<file path="src/rtl/reg_bank_param.sv">
// Instruction-driven register bank: 2**DEPTH_LOG2 registers of WIDTH bits,
// one instruction per cycle, with the selected register exposed on out.
module reg_bank_param #(
    parameter int WIDTH      = 8,
    parameter int DEPTH_LOG2 = 2
) (
    input  logic                            clock,
    input  logic                            reset,
    input  logic [4+DEPTH_LOG2+WIDTH-1:0]   inst,
    input  logic                            inst_en,
    output logic [WIDTH-1:0]                out,
    output logic                            ready,
    output logic                            error
);

    localparam int DEPTH      = 2 ** DEPTH_LOG2;
    localparam int INST_WIDTH = 4 + DEPTH_LOG2 + WIDTH;

    localparam logic [3:0] OP_NOP = 4'd0;
    localparam logic [3:0] OP_RDO = 4'd1;
    localparam logic [3:0] OP_LD  = 4'd2;
    localparam logic [3:0] OP_INC = 4'd3;
    localparam logic [3:0] OP_DEC = 4'd4;
    localparam logic [3:0] OP_CLR = 4'd5;
    localparam logic [3:0] OP_MOV = 4'd6;

    typedef enum logic [1:0] {
        ST_RESET = 2'd0,
        ST_READY = 2'd1,
        ST_ERROR = 2'd2
    } state_t;

    state_t                  state_q, state_d;
    logic [DEPTH_LOG2-1:0]   out_sel_q, out_sel_d;
    logic [WIDTH-1:0]        regs_q [DEPTH];
    logic [WIDTH-1:0]        regs_d [DEPTH];

    logic [3:0]              code;
    logic [DEPTH_LOG2-1:0]   sel;
    logic [WIDTH-1:0]        imm;
    logic [DEPTH_LOG2-1:0]   mov_src;

    assign code    = inst[INST_WIDTH-1 -: 4];
    assign sel     = inst[WIDTH +: DEPTH_LOG2];
    assign imm     = inst[WIDTH-1:0];
    assign mov_src = imm[DEPTH_LOG2-1:0];

    always_ff @(posedge clock) begin
        if (reset) begin
            state_q   <= ST_RESET;
            out_sel_q <= '0;
            for (int i = 0; i < DEPTH; i++) begin
                regs_q[i] <= '0;
            end
        end else begin
            state_q   <= state_d;
            out_sel_q <= out_sel_d;
            regs_q    <= regs_d;
        end
    end

    always_comb begin
        state_d   = state_q;
        out_sel_d = out_sel_q;
        regs_d    = regs_q;
        case (state_q)
            ST_RESET: begin
                state_d = ST_READY;
            end
            ST_READY: begin
                if (inst_en) begin
                    case (code)
                        OP_NOP: ;
                        OP_RDO: out_sel_d   = sel;
                        OP_LD:  regs_d[sel] = imm;
                        OP_INC: regs_d[sel] = regs_q[sel] + WIDTH'(1);
                        OP_DEC: regs_d[sel] = regs_q[sel] - WIDTH'(1);
                        OP_CLR: begin
                            for (int i = 0; i < DEPTH; i++) begin
                                regs_d[i] = '0;
                            end
                        end
                        // Source is read from pre-edge state, so sel==src is a no-op.
                        OP_MOV: regs_d[sel] = regs_q[mov_src];
                        default: begin
                            state_d   = ST_ERROR;
                            out_sel_d = '0;
                            for (int i = 0; i < DEPTH; i++) begin
                                regs_d[i] = '0;
                            end
                        end
                    endcase
                end
            end
            default: begin
                // ERROR and the unreachable encoding both park here until reset.
                state_d   = ST_ERROR;
                out_sel_d = '0;
                for (int i = 0; i < DEPTH; i++) begin
                    regs_d[i] = '0;
                end
            end
        endcase
    end

    assign out   = regs_q[out_sel_q];
    assign ready = (state_q == ST_READY);
    assign error = (state_q != ST_RESET) && (state_q != ST_READY);

`ifdef SIM
    string state_str;
    string op_str;

    always_comb begin
        case (state_q)
            ST_RESET: state_str = "RESET";
            ST_READY: state_str = "READY";
            default:  state_str = "ERROR";
        endcase
        if (!inst_en) begin
            op_str = "----";
        end else begin
            case (code)
                OP_NOP:  op_str = "NOP";
                OP_RDO:  op_str = "RDO";
                OP_LD:   op_str = "LD";
                OP_INC:  op_str = "INC";
                OP_DEC:  op_str = "DEC";
                OP_CLR:  op_str = "CLR";
                OP_MOV:  op_str = "MOV";
                default: op_str = "ILLEGAL";
            endcase
        end
    end
`endif

endmodule

</file>
<file path="config.mk">
export PLATFORM = asap7
export DESIGN_NAME = reg_bank_param
export DESIGN_NICKNAME = d
export VERILOG_FILES = /design/src/rtl/reg_bank_param.sv
export SDC_FILE = /design/constraint.sdc
export NUM_CORES = 1
export LEC_CHECK = 0
export BUFFER_PORTS_ARGS = -buffer_cell BUFx3_ASAP7_75t_R
export CAP_MARGIN = 15
export CORE_MARGIN = 0.75
export CORE_UTILIZATION = 25
export CORNER = WC
export CTS_BUF_LIST = BUFx16f_ASAP7_75t_R
export CTS_CLUSTER_DIAMETER = 40
export CTS_CLUSTER_SIZE = 14
export DETAILED_ROUTE_END_ITERATION = 10
export PLACE_DENSITY = 0.48
export RECOVER_POWER = 50
export SLEW_MARGIN = 20
export SYNTH_ARGS = -nofsm -noshare
export SYNTH_HDL_FRONTEND = slang
export SYNTH_SLANG_ARGS = --single-unit
</file>
<file path="constraint.sdc">
# times in ps, capacitances in fF
create_clock -name clock -period 1000 [get_ports clock]
set_clock_uncertainty 10 [all_clocks]
set_input_delay 200 -clock clock [delete_from_list [all_inputs] [get_ports clock]]
set_output_delay 200 -clock clock [all_outputs]
set_load 0.5 [all_outputs]
</file>
<file path="asap7_excerpts/config.mk">
# From asap7/config.mk (excerpt)
# A value set with ?= is a default, which the design's own settings replace.
export DONT_USE_CELLS          = *x1p*_ASAP7* *xp*_ASAP7*
export DONT_USE_CELLS          += SDF* ICG*
export MIN_ROUTING_LAYER       ?= M2
export MIN_CLK_ROUTING_LAYER   ?= M4
export MAX_ROUTING_LAYER       ?= M7
</file>
<file path="asap7_excerpts/tech.lef">
# From asap7/lef/asap7_tech_1x_201209.lef (excerpt)
LAYER M1
  TYPE ROUTING ;
  DIRECTION VERTICAL ;
  PITCH 0.036 ;
  WIDTH 0.018 ;
END M1
LAYER M2
  TYPE ROUTING ;
  DIRECTION HORIZONTAL ;
  WIDTH 0.018 ;
  PITCH 0.045 0.036 ;
END M2
LAYER M3
  TYPE ROUTING ;
  DIRECTION VERTICAL ;
  PITCH 0.036 ;
  WIDTH 0.018 ;
END M3
LAYER M4
  TYPE ROUTING ;
  DIRECTION HORIZONTAL ;
  PITCH 0.048 ;
  WIDTH 0.024 ;
END M4
LAYER M5
  TYPE ROUTING ;
  DIRECTION VERTICAL ;
  PITCH 0.048 ;
  WIDTH 0.024 ;
END M5
LAYER M6
  TYPE ROUTING ;
  DIRECTION HORIZONTAL ;
  PITCH 0.064 ;
  WIDTH 0.032 ;
END M6
LAYER M7
  TYPE ROUTING ;
  DIRECTION VERTICAL ;
  PITCH 0.064 ;
  WIDTH 0.032 ;
  TYPE ROUTING ;
  DIRECTION VERTICAL ;
END M7
# From asap7/lef/asap7sc7p5t_28_R_1x_220121a.lef (excerpt)
SITE asap7sc7p5t
  CLASS CORE ;
  SIZE 0.054 BY 0.270 ;
END asap7sc7p5t
</file>
<file path="asap7_excerpts/setRC.tcl">
# From asap7/setRC.tcl (excerpt)
# kohm/um and fF/um, for estimates until the routed wires are extracted.
set_layer_rc -layer M2 -resistance 4.62311E-02 -capacitance 1.84542E-01
set_layer_rc -layer M3 -resistance 3.63251E-02 -capacitance 1.53955E-01
set_layer_rc -layer M4 -resistance 2.03083E-02 -capacitance 1.89434E-01
set_layer_rc -layer M5 -resistance 1.93005E-02 -capacitance 1.71593E-01
set_layer_rc -layer M6 -resistance 1.18619E-02 -capacitance 1.76146E-01
set_layer_rc -layer M7 -resistance 1.25311E-02 -capacitance 1.47030E-01
set_wire_rc -signal -resistance 3.23151E-02 -capacitance 1.73323E-01
set_wire_rc -clock -resistance 5.13971E-02 -capacitance 1.44549E-01
</file>
<file path="asap7_excerpts/cells.lib">
/* Parts of the Liberty data used for synthesis and timing (excerpt, values as in the source). It
   holds, for a selection of cell families, the type with the most instances after synthesis of run
   1. Some cells of the worst setup path after layout of run 1 are included. Some of that path's
   arcs have their delay table, with only the index points near the path's slews and loads. Of an
   arc's conditions, only those that set its delay on the path are kept. The other tables are
   samples, cut to their first index points. All files have the units and conditions of the first.
   Everything else is left out. */
/* asap7/lib/NLDM/asap7sc7p5t_AO_RVT_SS_nldm_211120.lib.gz */
library (asap7sc7p5t_AO_RVT_SS_nldm_211120) {
  delay_model : table_lookup;
  capacitive_load_unit (1,ff);
  leakage_power_unit : "1pW";
  time_unit : "1ps";
  voltage_unit : "1V";
  input_threshold_pct_fall : 50;
  input_threshold_pct_rise : 50;
  nom_temperature : 100;
  nom_voltage : 0.63;
  output_threshold_pct_fall : 50;
  output_threshold_pct_rise : 50;
  slew_lower_threshold_pct_fall : 10;
  slew_lower_threshold_pct_rise : 10;
  slew_upper_threshold_pct_fall : 90;
  slew_upper_threshold_pct_rise : 90;
  operating_conditions (PVT_0P63V_100C) {
    process : 1;
    temperature : 100;
    voltage : 0.63;
  }
  lu_table_template (delay_template_7x7_x1) {
    variable_1 : input_net_transition;
    variable_2 : total_output_net_capacitance;
  }
  cell (AO21x1_ASAP7_75t_R) {
    area : 0.08748;
    leakage_power () {
      value : 1595.57;
    }
    pin (Y) {
      direction : output;
      function : "(A1 * A2) + (B)";
      max_capacitance : 46.08;
    }
    pin (A1) {
      direction : input;
      capacitance : 0.514506;
    }
    pin (A2) {
      direction : input;
      capacitance : 0.528252;
    }
    pin (B) {
      direction : input;
      capacitance : 0.529141;
    }
  }
  cell (AO222x2_ASAP7_75t_R) {
    area : 0.17496;
    pin (Y) {
      direction : output;
      function : "(A1 * A2) + (B1 * B2) + (C1 * C2)";
      max_capacitance : 92.16;
      timing () {
        related_pin : "B2";
        timing_sense : positive_unate;
        timing_type : combinational;
        when : "(A1 * !A2 * B1 * C1 * !C2)";
        cell_fall (delay_template_7x7_x1) {
          index_1 ("20, 40");
          index_2 ("1.44, 2.88, 5.76");
          values ( \
            "67.8333, 74.7474, 85.5302", \
            "72.3641, 79.3118, 90.0732" \
          );
        }
      }
    }
    pin (A1) {
      direction : input;
      capacitance : 0.505873;
    }
    pin (A2) {
      direction : input;
      capacitance : 0.476042;
    }
    pin (B1) {
      direction : input;
      capacitance : 0.502801;
    }
    pin (B2) {
      direction : input;
      capacitance : 0.460242;
    }
    pin (C1) {
      direction : input;
      capacitance : 0.547447;
    }
    pin (C2) {
      direction : input;
      capacitance : 0.504078;
    }
  }
}
/* asap7/lib/NLDM/asap7sc7p5t_INVBUF_RVT_SS_nldm_220122.lib.gz */
library (asap7sc7p5t_INVBUF_RVT_SS_nldm_211120) {
  lu_table_template (delay_template_7x7_x1) {
    variable_1 : input_net_transition;
    variable_2 : total_output_net_capacitance;
  }
  cell (BUFx2_ASAP7_75t_R) {
    area : 0.0729;
    pin (Y) {
      direction : output;
      function : "A";
      max_capacitance : 92.16;
      timing () {
        related_pin : "A";
        timing_sense : positive_unate;
        timing_type : combinational;
        cell_fall (delay_template_7x7_x1) {
          index_1 ("5, 10");
          index_2 ("23.04, 46.08");
          values ( \
            "82.7959, 138.678", \
            "84.4575, 140.361" \
          );
        }
      }
    }
    pin (A) {
      direction : input;
      capacitance : 0.5065;
    }
  }
  cell (INVx1_ASAP7_75t_R) {
    area : 0.04374;
    pin (Y) {
      direction : output;
      function : "!A";
      max_capacitance : 46.08;
      timing () {
        related_pin : "A";
        timing_sense : negative_unate;
        timing_type : combinational;
        cell_rise (delay_template_7x7_x1) {
          index_1 ("160, 320");
          index_2 ("5.76, 11.52");
          values ( \
            "96.2208, 137.845", \
            "130.32, 188.379" \
          );
        }
      }
    }
    pin (A) {
      direction : input;
      capacitance : 0.578766;
    }
  }
}
/* asap7/lib/NLDM/asap7sc7p5t_OA_RVT_SS_nldm_211120.lib.gz */
library (asap7sc7p5t_OA_RVT_SS_nldm_211120) {
  lu_table_template (delay_template_7x7_x1) {
    variable_1 : input_net_transition;
    variable_2 : total_output_net_capacitance;
  }
  power_lut_template (power_template_7x7_x1) {
    variable_1 : input_transition_time;
    variable_2 : total_output_net_capacitance;
  }
  cell (OA211x2_ASAP7_75t_R) {
    area : 0.11664;
    leakage_power () {
      value : 2244.72;
    }
    pin (Y) {
      direction : output;
      function : "(A1 * B * C) + (A2 * B * C)";
      max_capacitance : 92.16;
      internal_power () {
        related_pin : "C";
        when : "(!A1 * A2 * B)";
        rise_power (power_template_7x7_x1) {
          index_1 ("5, 10");
          index_2 ("1.44, 2.88");
          values ( \
            "0.144204, 0.147983", \
            "0.143526, 0.147316" \
          );
        }
      }
    }
    pin (A1) {
      direction : input;
      capacitance : 0.452518;
    }
    pin (A2) {
      direction : input;
      capacitance : 0.481403;
    }
    pin (B) {
      direction : input;
      capacitance : 0.364942;
    }
    pin (C) {
      direction : input;
      capacitance : 0.375156;
    }
  }
  cell (OA21x2_ASAP7_75t_R) {
    area : 0.10206;
    pin (Y) {
      direction : output;
      function : "(A1 * B) + (A2 * B)";
      max_capacitance : 92.16;
      timing () {
        related_pin : "A2";
        timing_sense : positive_unate;
        timing_type : combinational;
        cell_fall (delay_template_7x7_x1) {
          index_1 ("20, 40, 80");
          index_2 ("1.44, 2.88");
          values ( \
            "40.2472, 45.5464", \
            "46.4492, 51.7218", \
            "56.8295, 62.3002" \
          );
        }
      }
    }
    pin (A1) {
      direction : input;
      capacitance : 0.513005;
    }
    pin (A2) {
      direction : input;
      capacitance : 0.542924;
    }
    pin (B) {
      direction : input;
      capacitance : 0.531608;
    }
  }
}
/* asap7/lib/NLDM/asap7sc7p5t_SIMPLE_RVT_SS_nldm_211120.lib.gz */
library (asap7sc7p5t_SIMPLE_RVT_SS_nldm_211120) {
  lu_table_template (delay_template_7x7_x1) {
    variable_1 : input_net_transition;
    variable_2 : total_output_net_capacitance;
  }
  cell (NAND2x1_ASAP7_75t_R) {
    area : 0.08748;
    leakage_power () {
      value : 1019.9;
    }
    pin (Y) {
      direction : output;
      function : "(!A) + (!B)";
      max_capacitance : 46.08;
    }
    pin (A) {
      direction : input;
      capacitance : 0.924899;
    }
    pin (B) {
      direction : input;
      capacitance : 0.924444;
    }
  }
  cell (OR4x1_ASAP7_75t_R) {
    area : 0.10206;
    pin (Y) {
      direction : output;
      function : "(A) + (B) + (C) + (D)";
      max_capacitance : 46.08;
      timing () {
        related_pin : "A";
        timing_sense : positive_unate;
        timing_type : combinational;
        cell_fall (delay_template_7x7_x1) {
          index_1 ("40, 80, 160");
          index_2 ("0.72, 1.44, 2.88, 5.76");
          values ( \
            "57.2389, 63.5329, 73.6193, 90.342", \
            "67.2633, 73.7112, 83.9587, 100.724", \
            "81.4114, 87.9599, 98.5347, 115.88" \
          );
        }
      }
    }
    pin (A) {
      direction : input;
      capacitance : 0.553988;
    }
    pin (B) {
      direction : input;
      capacitance : 0.50988;
    }
    pin (C) {
      direction : input;
      capacitance : 0.505853;
    }
    pin (D) {
      direction : input;
      capacitance : 0.524946;
    }
  }
  cell (XNOR2x1_ASAP7_75t_R) {
    area : 0.17496;
    pin (Y) {
      direction : output;
      function : "(A * B) + (!A * !B)";
      max_capacitance : 46.08;
      timing () {
        related_pin : "B";
        timing_sense : positive_unate;
        timing_type : combinational;
        when : "A";
        cell_fall (delay_template_7x7_x1) {
          index_1 ("10, 20, 40");
          index_2 ("0.72, 1.44");
          values ( \
            "27.3878, 31.1442", \
            "31.0089, 34.7693", \
            "37.6758, 41.4012" \
          );
        }
      }
    }
    pin (A) {
      direction : input;
      capacitance : 1.3931;
    }
    pin (B) {
      direction : input;
      capacitance : 1.40192;
    }
  }
}
</file>
* Cells and area after synthesis of run 1, for the excerpt's cell types
** Cells by type
- NAND2x1 :: number 55, total area 4.811 um^2
- OA211x2 :: number 51, total area 5.949 um^2
- AO21x1 :: number 44, total area 3.849 um^2
- INVx1 :: number 40, total area 1.750 um^2
- OA21x2 :: number 25, total area 2.552 um^2
- BUFx2 :: number 25, total area 1.822 um^2
- OR4x1 :: number 5, total area 0.510 um^2
- XNOR2x1 :: number 2, total area 0.350 um^2
- AO222x2 :: number 1, total area 0.175 um^2
- types not in the excerpt (36) :: number 209, total area 29.904 um^2
- all cells :: number 457, total area 51.672 um^2

* Slew, load and delay along the final worst setup path of run 1
Extracted parasitics: loads include the wires, and delays are computed at the effective capacitance, not at the whole load.
** Launch
- Kind :: input to register
- Input arrival :: 200.0 ps
** Arc by arc
- BUFx2 :: pins A -> Y, edge in and out fall -> fall, input wire delay 0.0 ps, input slew 0.1 ps, output load 33.16 fF, cell delay 98.0 ps, arrival at the output 298.1 ps
- INVx1 :: pins A -> Y, edge in and out fall -> rise, input wire delay 12.8 ps, input slew 193.9 ps, output load 7.11 fF, cell delay 113.5 ps, arrival at the output 424.4 ps
- AOI211x1 :: pins A2 -> Y, edge in and out rise -> fall, input wire delay 1.0 ps, input slew 147.3 ps, output load 2.51 fF, cell delay 80.6 ps, arrival at the output 505.9 ps
- OR4x1 :: pins B -> Y, edge in and out fall -> fall, input wire delay 0.2 ps, input slew 89.2 ps, output load 5.36 fF, cell delay 100.2 ps, arrival at the output 606.3 ps
- OR4x1 :: pins A -> Y, edge in and out fall -> fall, input wire delay 1.1 ps, input slew 72.1 ps, output load 1.45 fF, cell delay 71.8 ps, arrival at the output 679.1 ps
- XNOR2x1 :: pins B -> Y, edge in and out fall -> fall, input wire delay 0.1 ps, input slew 31.6 ps, output load 1.42 fF, cell delay 38.5 ps, arrival at the output 717.7 ps
- AO222x2 :: pins B2 -> Y, edge in and out fall -> fall, input wire delay 0.1 ps, input slew 28.0 ps, output load 1.67 fF, cell delay 70.7 ps, arrival at the output 788.5 ps
- OA211x2 :: pins A2 -> Y, edge in and out fall -> fall, input wire delay 0.1 ps, input slew 27.1 ps, output load 0.63 fF, cell delay 51.1 ps, arrival at the output 839.6 ps
- OA21x2 :: pins A2 -> Y, edge in and out fall -> fall, input wire delay 0.1 ps, input slew 20.1 ps, output load 0.57 fF, cell delay 37.1 ps, arrival at the output 876.8 ps
** At the end point
- Arrival time :: 876.8 ps
- Required time :: 1037.9 ps
- Setup slack :: 161.1 ps

==> results of run 1 <==
## metrics by stage
step / setup slack (ps) / utilization (%)
after floorplan: 313 / -
after global placement: 222 / 26.1
after detailed placement: 212 / 26.1
after CTS: 271 / 26.9
after global routing: 142 / 26.8
final: 161 / 26.8
## registers in the layout, indices dropped and copies added (netlist names)
signal / flops
state_q: 2
regs_q: 32
out_sel_q: 2
## final cells by class
| type | count | area (um^2) | area share [%] |
|---|---|---|---|
| repair buffers | 27 | 2.14 | 3.89 |
| clock buffers | 5 | 1.60 | 2.91 |
| multi-input cells | 339 | 35.7 | 64.8 |
| flip-flops and latches | 36 | 10.5 | 19.1 |
| clock inverters | 3 | 0.175 | 0.317 |
| well taps | 106 | 3.09 | 5.61 |
| inverters | 42 | 1.85 | 3.36 |
## cell families (layout without fill, tap and decap cells)
logic type                Yosys count  after routing  share of synthesized area (%)
xor gates and xnor gates            9              9                           2.88
buffers and inverters              82             77                           10.5
DFF                                36             36                           20.3
and+or+nand+nor                   156            156                           27.5
AOI/OAI and AO/OA                 174            174                           38.9
## how the worst max path moves through the flow
| stage | slack (ps) | startpoint | end | cells after the start |
|---|---|---|---|---|
| 2_1_floorplan | 313 | inst[8] | regs_q[13]$_SDFFE_PP0P_ | 10 |
| 3_3_place_gp | 222 | inst[9] | regs_q[22]$_SDFFE_PP0P_ | 9 |
| 3_5_place_dp | 212 | inst[9] | regs_q[22]$_SDFFE_PP0P_ | 9 |
| 4_1_cts | 271 | inst[9] | regs_q[22]$_SDFFE_PP0P_ | 9 |
| 5_1_grt | 142 | inst[9] | regs_q[22]$_SDFFE_PP0P_ | 9 |
| 6_report | 161 | inst[9] | regs_q[22]$_SDFFE_PP0P_ | 9 |
## power by group
part | internal, W | switching (W)
Sequential | 0.0000350 | 0.00000103
Combinational | 0.00000978 | 0.0000140
Clock | 0.0000275 | 0.0000150
Total | 0.0000723 | 0.0000300
## critical path: stages
cell and delay, ps:
BUFx2 98, INVx1 114, AOI211x1 81, OR4x1 100
OR4x1 72, XNOR2x1 38, AO222x2 71, OA211x2 51
OA21x2 37
## per-layer routing
metal	part of all wire (%)	vias up	global-route usage (%)
M2	42	2453	17.2
M7	0	-	0
M4	7.3	29	1.62
M6	0	0	0
M3	49	232	15.0
M5	2.1	0	1.60
M1	-	1607	-
## placed cells by master, fill, tap and decap left out, types with 2 or more instances in the layout
cell,n
AND2x2,23
AOI221x1,5
OAI22x1,8
INVx1,41
DFFHQNx1,35
AOI21x1,6
XNOR2x1,2
AND2x4,2
AO32x1,12
BUFx16f,5
XNOR2x2,4
OR2x2,8
INVx2,4
NOR2x1,28
BUFx3,12
OA211x2,51
AND3x1,12
OR4x1,6
AO211x2,2
AO21x1,44
AOI211x1,3
OR3x1,15
XOR2x2,2
AO221x1,2
OAI21x1,10
AND4x1,2
OA21x2,25
NAND2x1,55
BUFx2,15
==> results.yml, run 1 <==
worst_setup_path:
  required_ps: 1038
  cp_max_fo: 40
  critPathKind: "input pin to flip-flop"
  critPathArrivalTime_ps: 877
  end_kind: "flip-flop"
  regToRegSetupSlack_ps: 418
  rr_endpoint: "regs_q[22]$_SDFFE_PP0P_"
  r2r_cells: 8
  cp-start-kind: "input pin"
  reg2reg_from: "regs_q[8]$_SDFFE_PP0P_"
timing:
  tns_ps: 0
  hold_ws_ps: 78.2
  finalSetupViolations: 0
  timing.final.crit_period_ps: 839
  rsz0062_at_grt: "false"
  worst_pin_slew_ps: 263
  fin_crit_sh_pct: 83.9
  hold_viol: 0
  fmax_mhz: 1190
  slew_violations: 0
  slew_headroom_pct: 17.9
grt:
  grt_max_degree: 41
  first_global_vias: 3936
  grt-ovfl-total: 0
  grt_pass1_wl_um: 2230
  grt_usage_pct: 7.32
min_path:
  min_path_cells: 1
  whs_endpoint: "regs_q[20]$_SDFFE_PP0P_"
  hp-start: "regs_q[20]$_SDFFE_PP0P_"
  hold_class: "flip-flop to flip-flop"
floorplan:
  start_util_pct: 25.1
  core_area_um2: 206
  io_pins: 27
  die_x_um: 15.9
  rows: 53
  design.die.area_um2: 252
  dieHeight_um: 15.9
cts:
  insertion_delay_ps: 57
  htree_levels: 2
  clk_path_buf_depth: 2
  cts_setup_buffers: 0
  clk_pin_slew_ps: 14
  clkSinkCount: 36
  hold_buffers: 0
  cts-resized-gates: 0
  numCtsBuffers: 5
  cts_tree: "built"
  root_buffer: "BUFx16f"
yosys:
  synth_top_area_cell: "DFFHQNx1"
  yosysMostFrequentCell: "NAND2x1"
  synth_top_area_share_pct: 20.3
  syn_nets: 474
  yosysSeqAreaShare_pct: 20.3
  synthFlopType: "DFFHQNx1"
  async_flop_share_pct: 0
  syn_area_um2: 51.7
  ys_warn_count: 1
  ys_types: 45
  ys_seq_elements: 36
  syn_inst: 457
  avgSynthCellArea_um2: 0.113
  synth_common_cells: "NAND2x1 (55), OA211x2 (51), AO21x1 (44)"
  yosys-top-cells-area: "DFFHQNx1 (20%), OA211x2 (12%), NAND2x1 (9.3%)"
place:
  dpl.hpwl_um: 1090
  dp.cells: 550
  gp_congestion: 0.584
  placed_area_um2: 53.6
  port_buffers: 26
pwr:
  power_leakage_nw: 700
  finalPower_w: 0.000103
  vdd_drop_max_uv: 769
  power_density_nw_per_um2: 1870
drt:
  first_pass_iters: 4
  wl_m4_um: 108
  drcViolationCount: 0
  avgViaCountPerCell: 7.74
  dr_wl_m3_um: 730
  antenna_left: 0
  routed_wl_um: 1490
  num_vias: 4321
  first_iter_violations: 141
  m2_length_um: 618
  wl_per_cell_um: 2.67
final_layout:
  final_layout_size_suffix_gt1_share_pct: 35.2
  instances_no_fill: 558
  n_antenna_cell: 0
  area_growth_pct: 6.66
  nFillCells: 962
  fin_nets: 468
  fin_area_um2: 55.1
job:
  drv_cap: 0
status:
  outcome: "finished, final reports clean"
Power figures use the tool's default switching activity.
==> inputs of run 2 (changes only) <==
- clock period: 1000 -> 810 ps (I/O delays scaled with it)
==> results.yml, run 2 (synthesized netlist as in run 1, its figures left out) <==
status:
  outcome: "finished, final reports clean"
drt:
  first_pass_iters: 3
  routed_wl_um: 1470
  avgViaCountPerCell: 7.73
  first_iter_violations: 140
  antenna_left: 0
  num_vias: 4334
  wl_per_cell_um: 2.63
  drcViolationCount: 0
timing:
  rsz0062_at_grt: "false"
  slew_headroom_pct: 26.7
  tns_ps: 0
  fin_crit_sh_pct: 90.2
  hold_ws_ps: 76.2
  finalSetupViolations: 0
  fmax_mhz: 1370
  timing.final.crit_period_ps: 731
  slew_violations: 0
  hold_viol: 0
  worst_pin_slew_ps: 235
cts:
  htree_levels: 2
  cts_setup_buffers: 0
  numCtsBuffers: 5
  clk_pin_slew_ps: 15
  root_buffer: "BUFx16f"
  clk_path_buf_depth: 2
  hold_buffers: 0
  cts-resized-gates: 0
  cts_tree: "built"
  clkSinkCount: 36
  insertion_delay_ps: 58
final_layout:
  fin_nets: 471
  nFillCells: 975
  reg_top3: "regs_q (32), out_sel_q (2), state_q (2)"
  instances_no_fill: 561
  area_growth_pct: 7.39
  multi_input_area_um2: 35.7
  seq_area_um2: 10.5
  final_layout_size_suffix_gt1_share_pct: 35.6
  layout_common_cells: "NAND2x1 (55), OA211x2 (51), AO21x1 (44)"
  largest_register_ffs: 32
  mostFrequentLayoutCell: "NAND2x1"
  n_antenna_cell: 0
  top_register: "regs_q"
floorplan:
  die_x_um: 15.9
  core_area_um2: 206
  rows: 53
  design.die.area_um2: 252
  dieHeight_um: 15.9
  start_util_pct: 25.1
  io_pins: 27
min_path:
  hp-start: "regs_q[20]$_SDFFE_PP0P_"
  min_path_cells: 1
  hold_class: "flip-flop to flip-flop"
  whs_endpoint: "regs_q[20]$_SDFFE_PP0P_"
worst_setup_path:
  r2r_cells: 8
  regToRegSetupSlack_ps: 236
  end_kind: "flip-flop"
  critPathArrivalTime_ps: 771
  required_ps: 851
  rr_endpoint: "regs_q[14]$_SDFFE_PP0P_"
  critPathKind: "input pin to flip-flop"
  cp-start-kind: "input pin"
  cp_max_fo: 18
  reg2reg_from: "regs_q[8]$_SDFFE_PP0P_"
pwr:
  power_leakage_nw: 707
  finalPower_w: 0.000129
  vdd_drop_max_uv: 853
  power_density_nw_per_um2: 2320
place:
  dpl.hpwl_um: 1100
  gp_congestion: 0.597
  port_buffers: 26
  dp.cells: 553
grt:
  grt_max_degree: 34
  grt_pass1_wl_um: 2180
  grt-ovfl-total: 0
  grt_usage_pct: 7.17
  first_global_vias: 3859
job:
  drv_cap: 0
==> run 2: worst max path at each step <==
stage	slack (ps)	start	depth (start not counted)	to
floorplan	161	inst[8]	10	regs_q[13]$_SDFFE_PP0P_
global placement	76	inst[8]	9	regs_q[22]$_SDFFE_PP0P_
detailed placement	71	inst[8]	9	regs_q[14]$_SDFFE_PP0P_
CTS	130	inst[8]	9	regs_q[14]$_SDFFE_PP0P_
global route	61	inst[8]	9	regs_q[14]$_SDFFE_PP0P_
finish	79	inst[8]	9	regs_q[14]$_SDFFE_PP0P_
==> run 2: per-layer routing <==
metal / share of wire, % / up-vias / track usage [%] / routed length [um]
M1: - / 1615 / - / -
M2: 43 / 2484 / 17.2 / 628
M3: 49 / 205 / 14.3 / 717
M4: 6.2 / 30 / 1.51 / 91
M5: 2.4 / 0 / 1.80 / 35
M6: 0 / 0 / 0 / 0
M7: 0 / - / 0 / 0
==> run 2: layout make-up <==
class,instances,area share (%)
multi-input cells,339,64.4
flip-flops and latches,36,18.9
well taps,106,5.57
repair buffers,30,4.44
inverters,42,3.34
clock buffers,5,2.89
clock inverters,3,0.420
==> run 2: where the power goes <==
group          internal [W]  switching [W]
registers         0.0000431     0.00000131
clock network     0.0000345      0.0000195
logic             0.0000122      0.0000173
==> run 2: metrics by stage <==
step           utilization, %  setup WS (ps)  area, um^2
2_1_floorplan               -            161        51.7
3_3_place_gp             26.2           75.7        53.9
3_5_place_dp             26.2           71.2        53.9
4_1_cts                  27.1            130        55.7
5_1_grt                  27.0           61.5        55.5
6_report                 27.0           79.4        55.5
==> run 2: critical path, stage by stage <==
cell     delay [ps]
BUFx3            49
INVx1            85
OA211x2         107
OR4x1            91
OR4x1            72
XNOR2x1          38
AO222x2          71
OA211x2          51
OA21x2           37
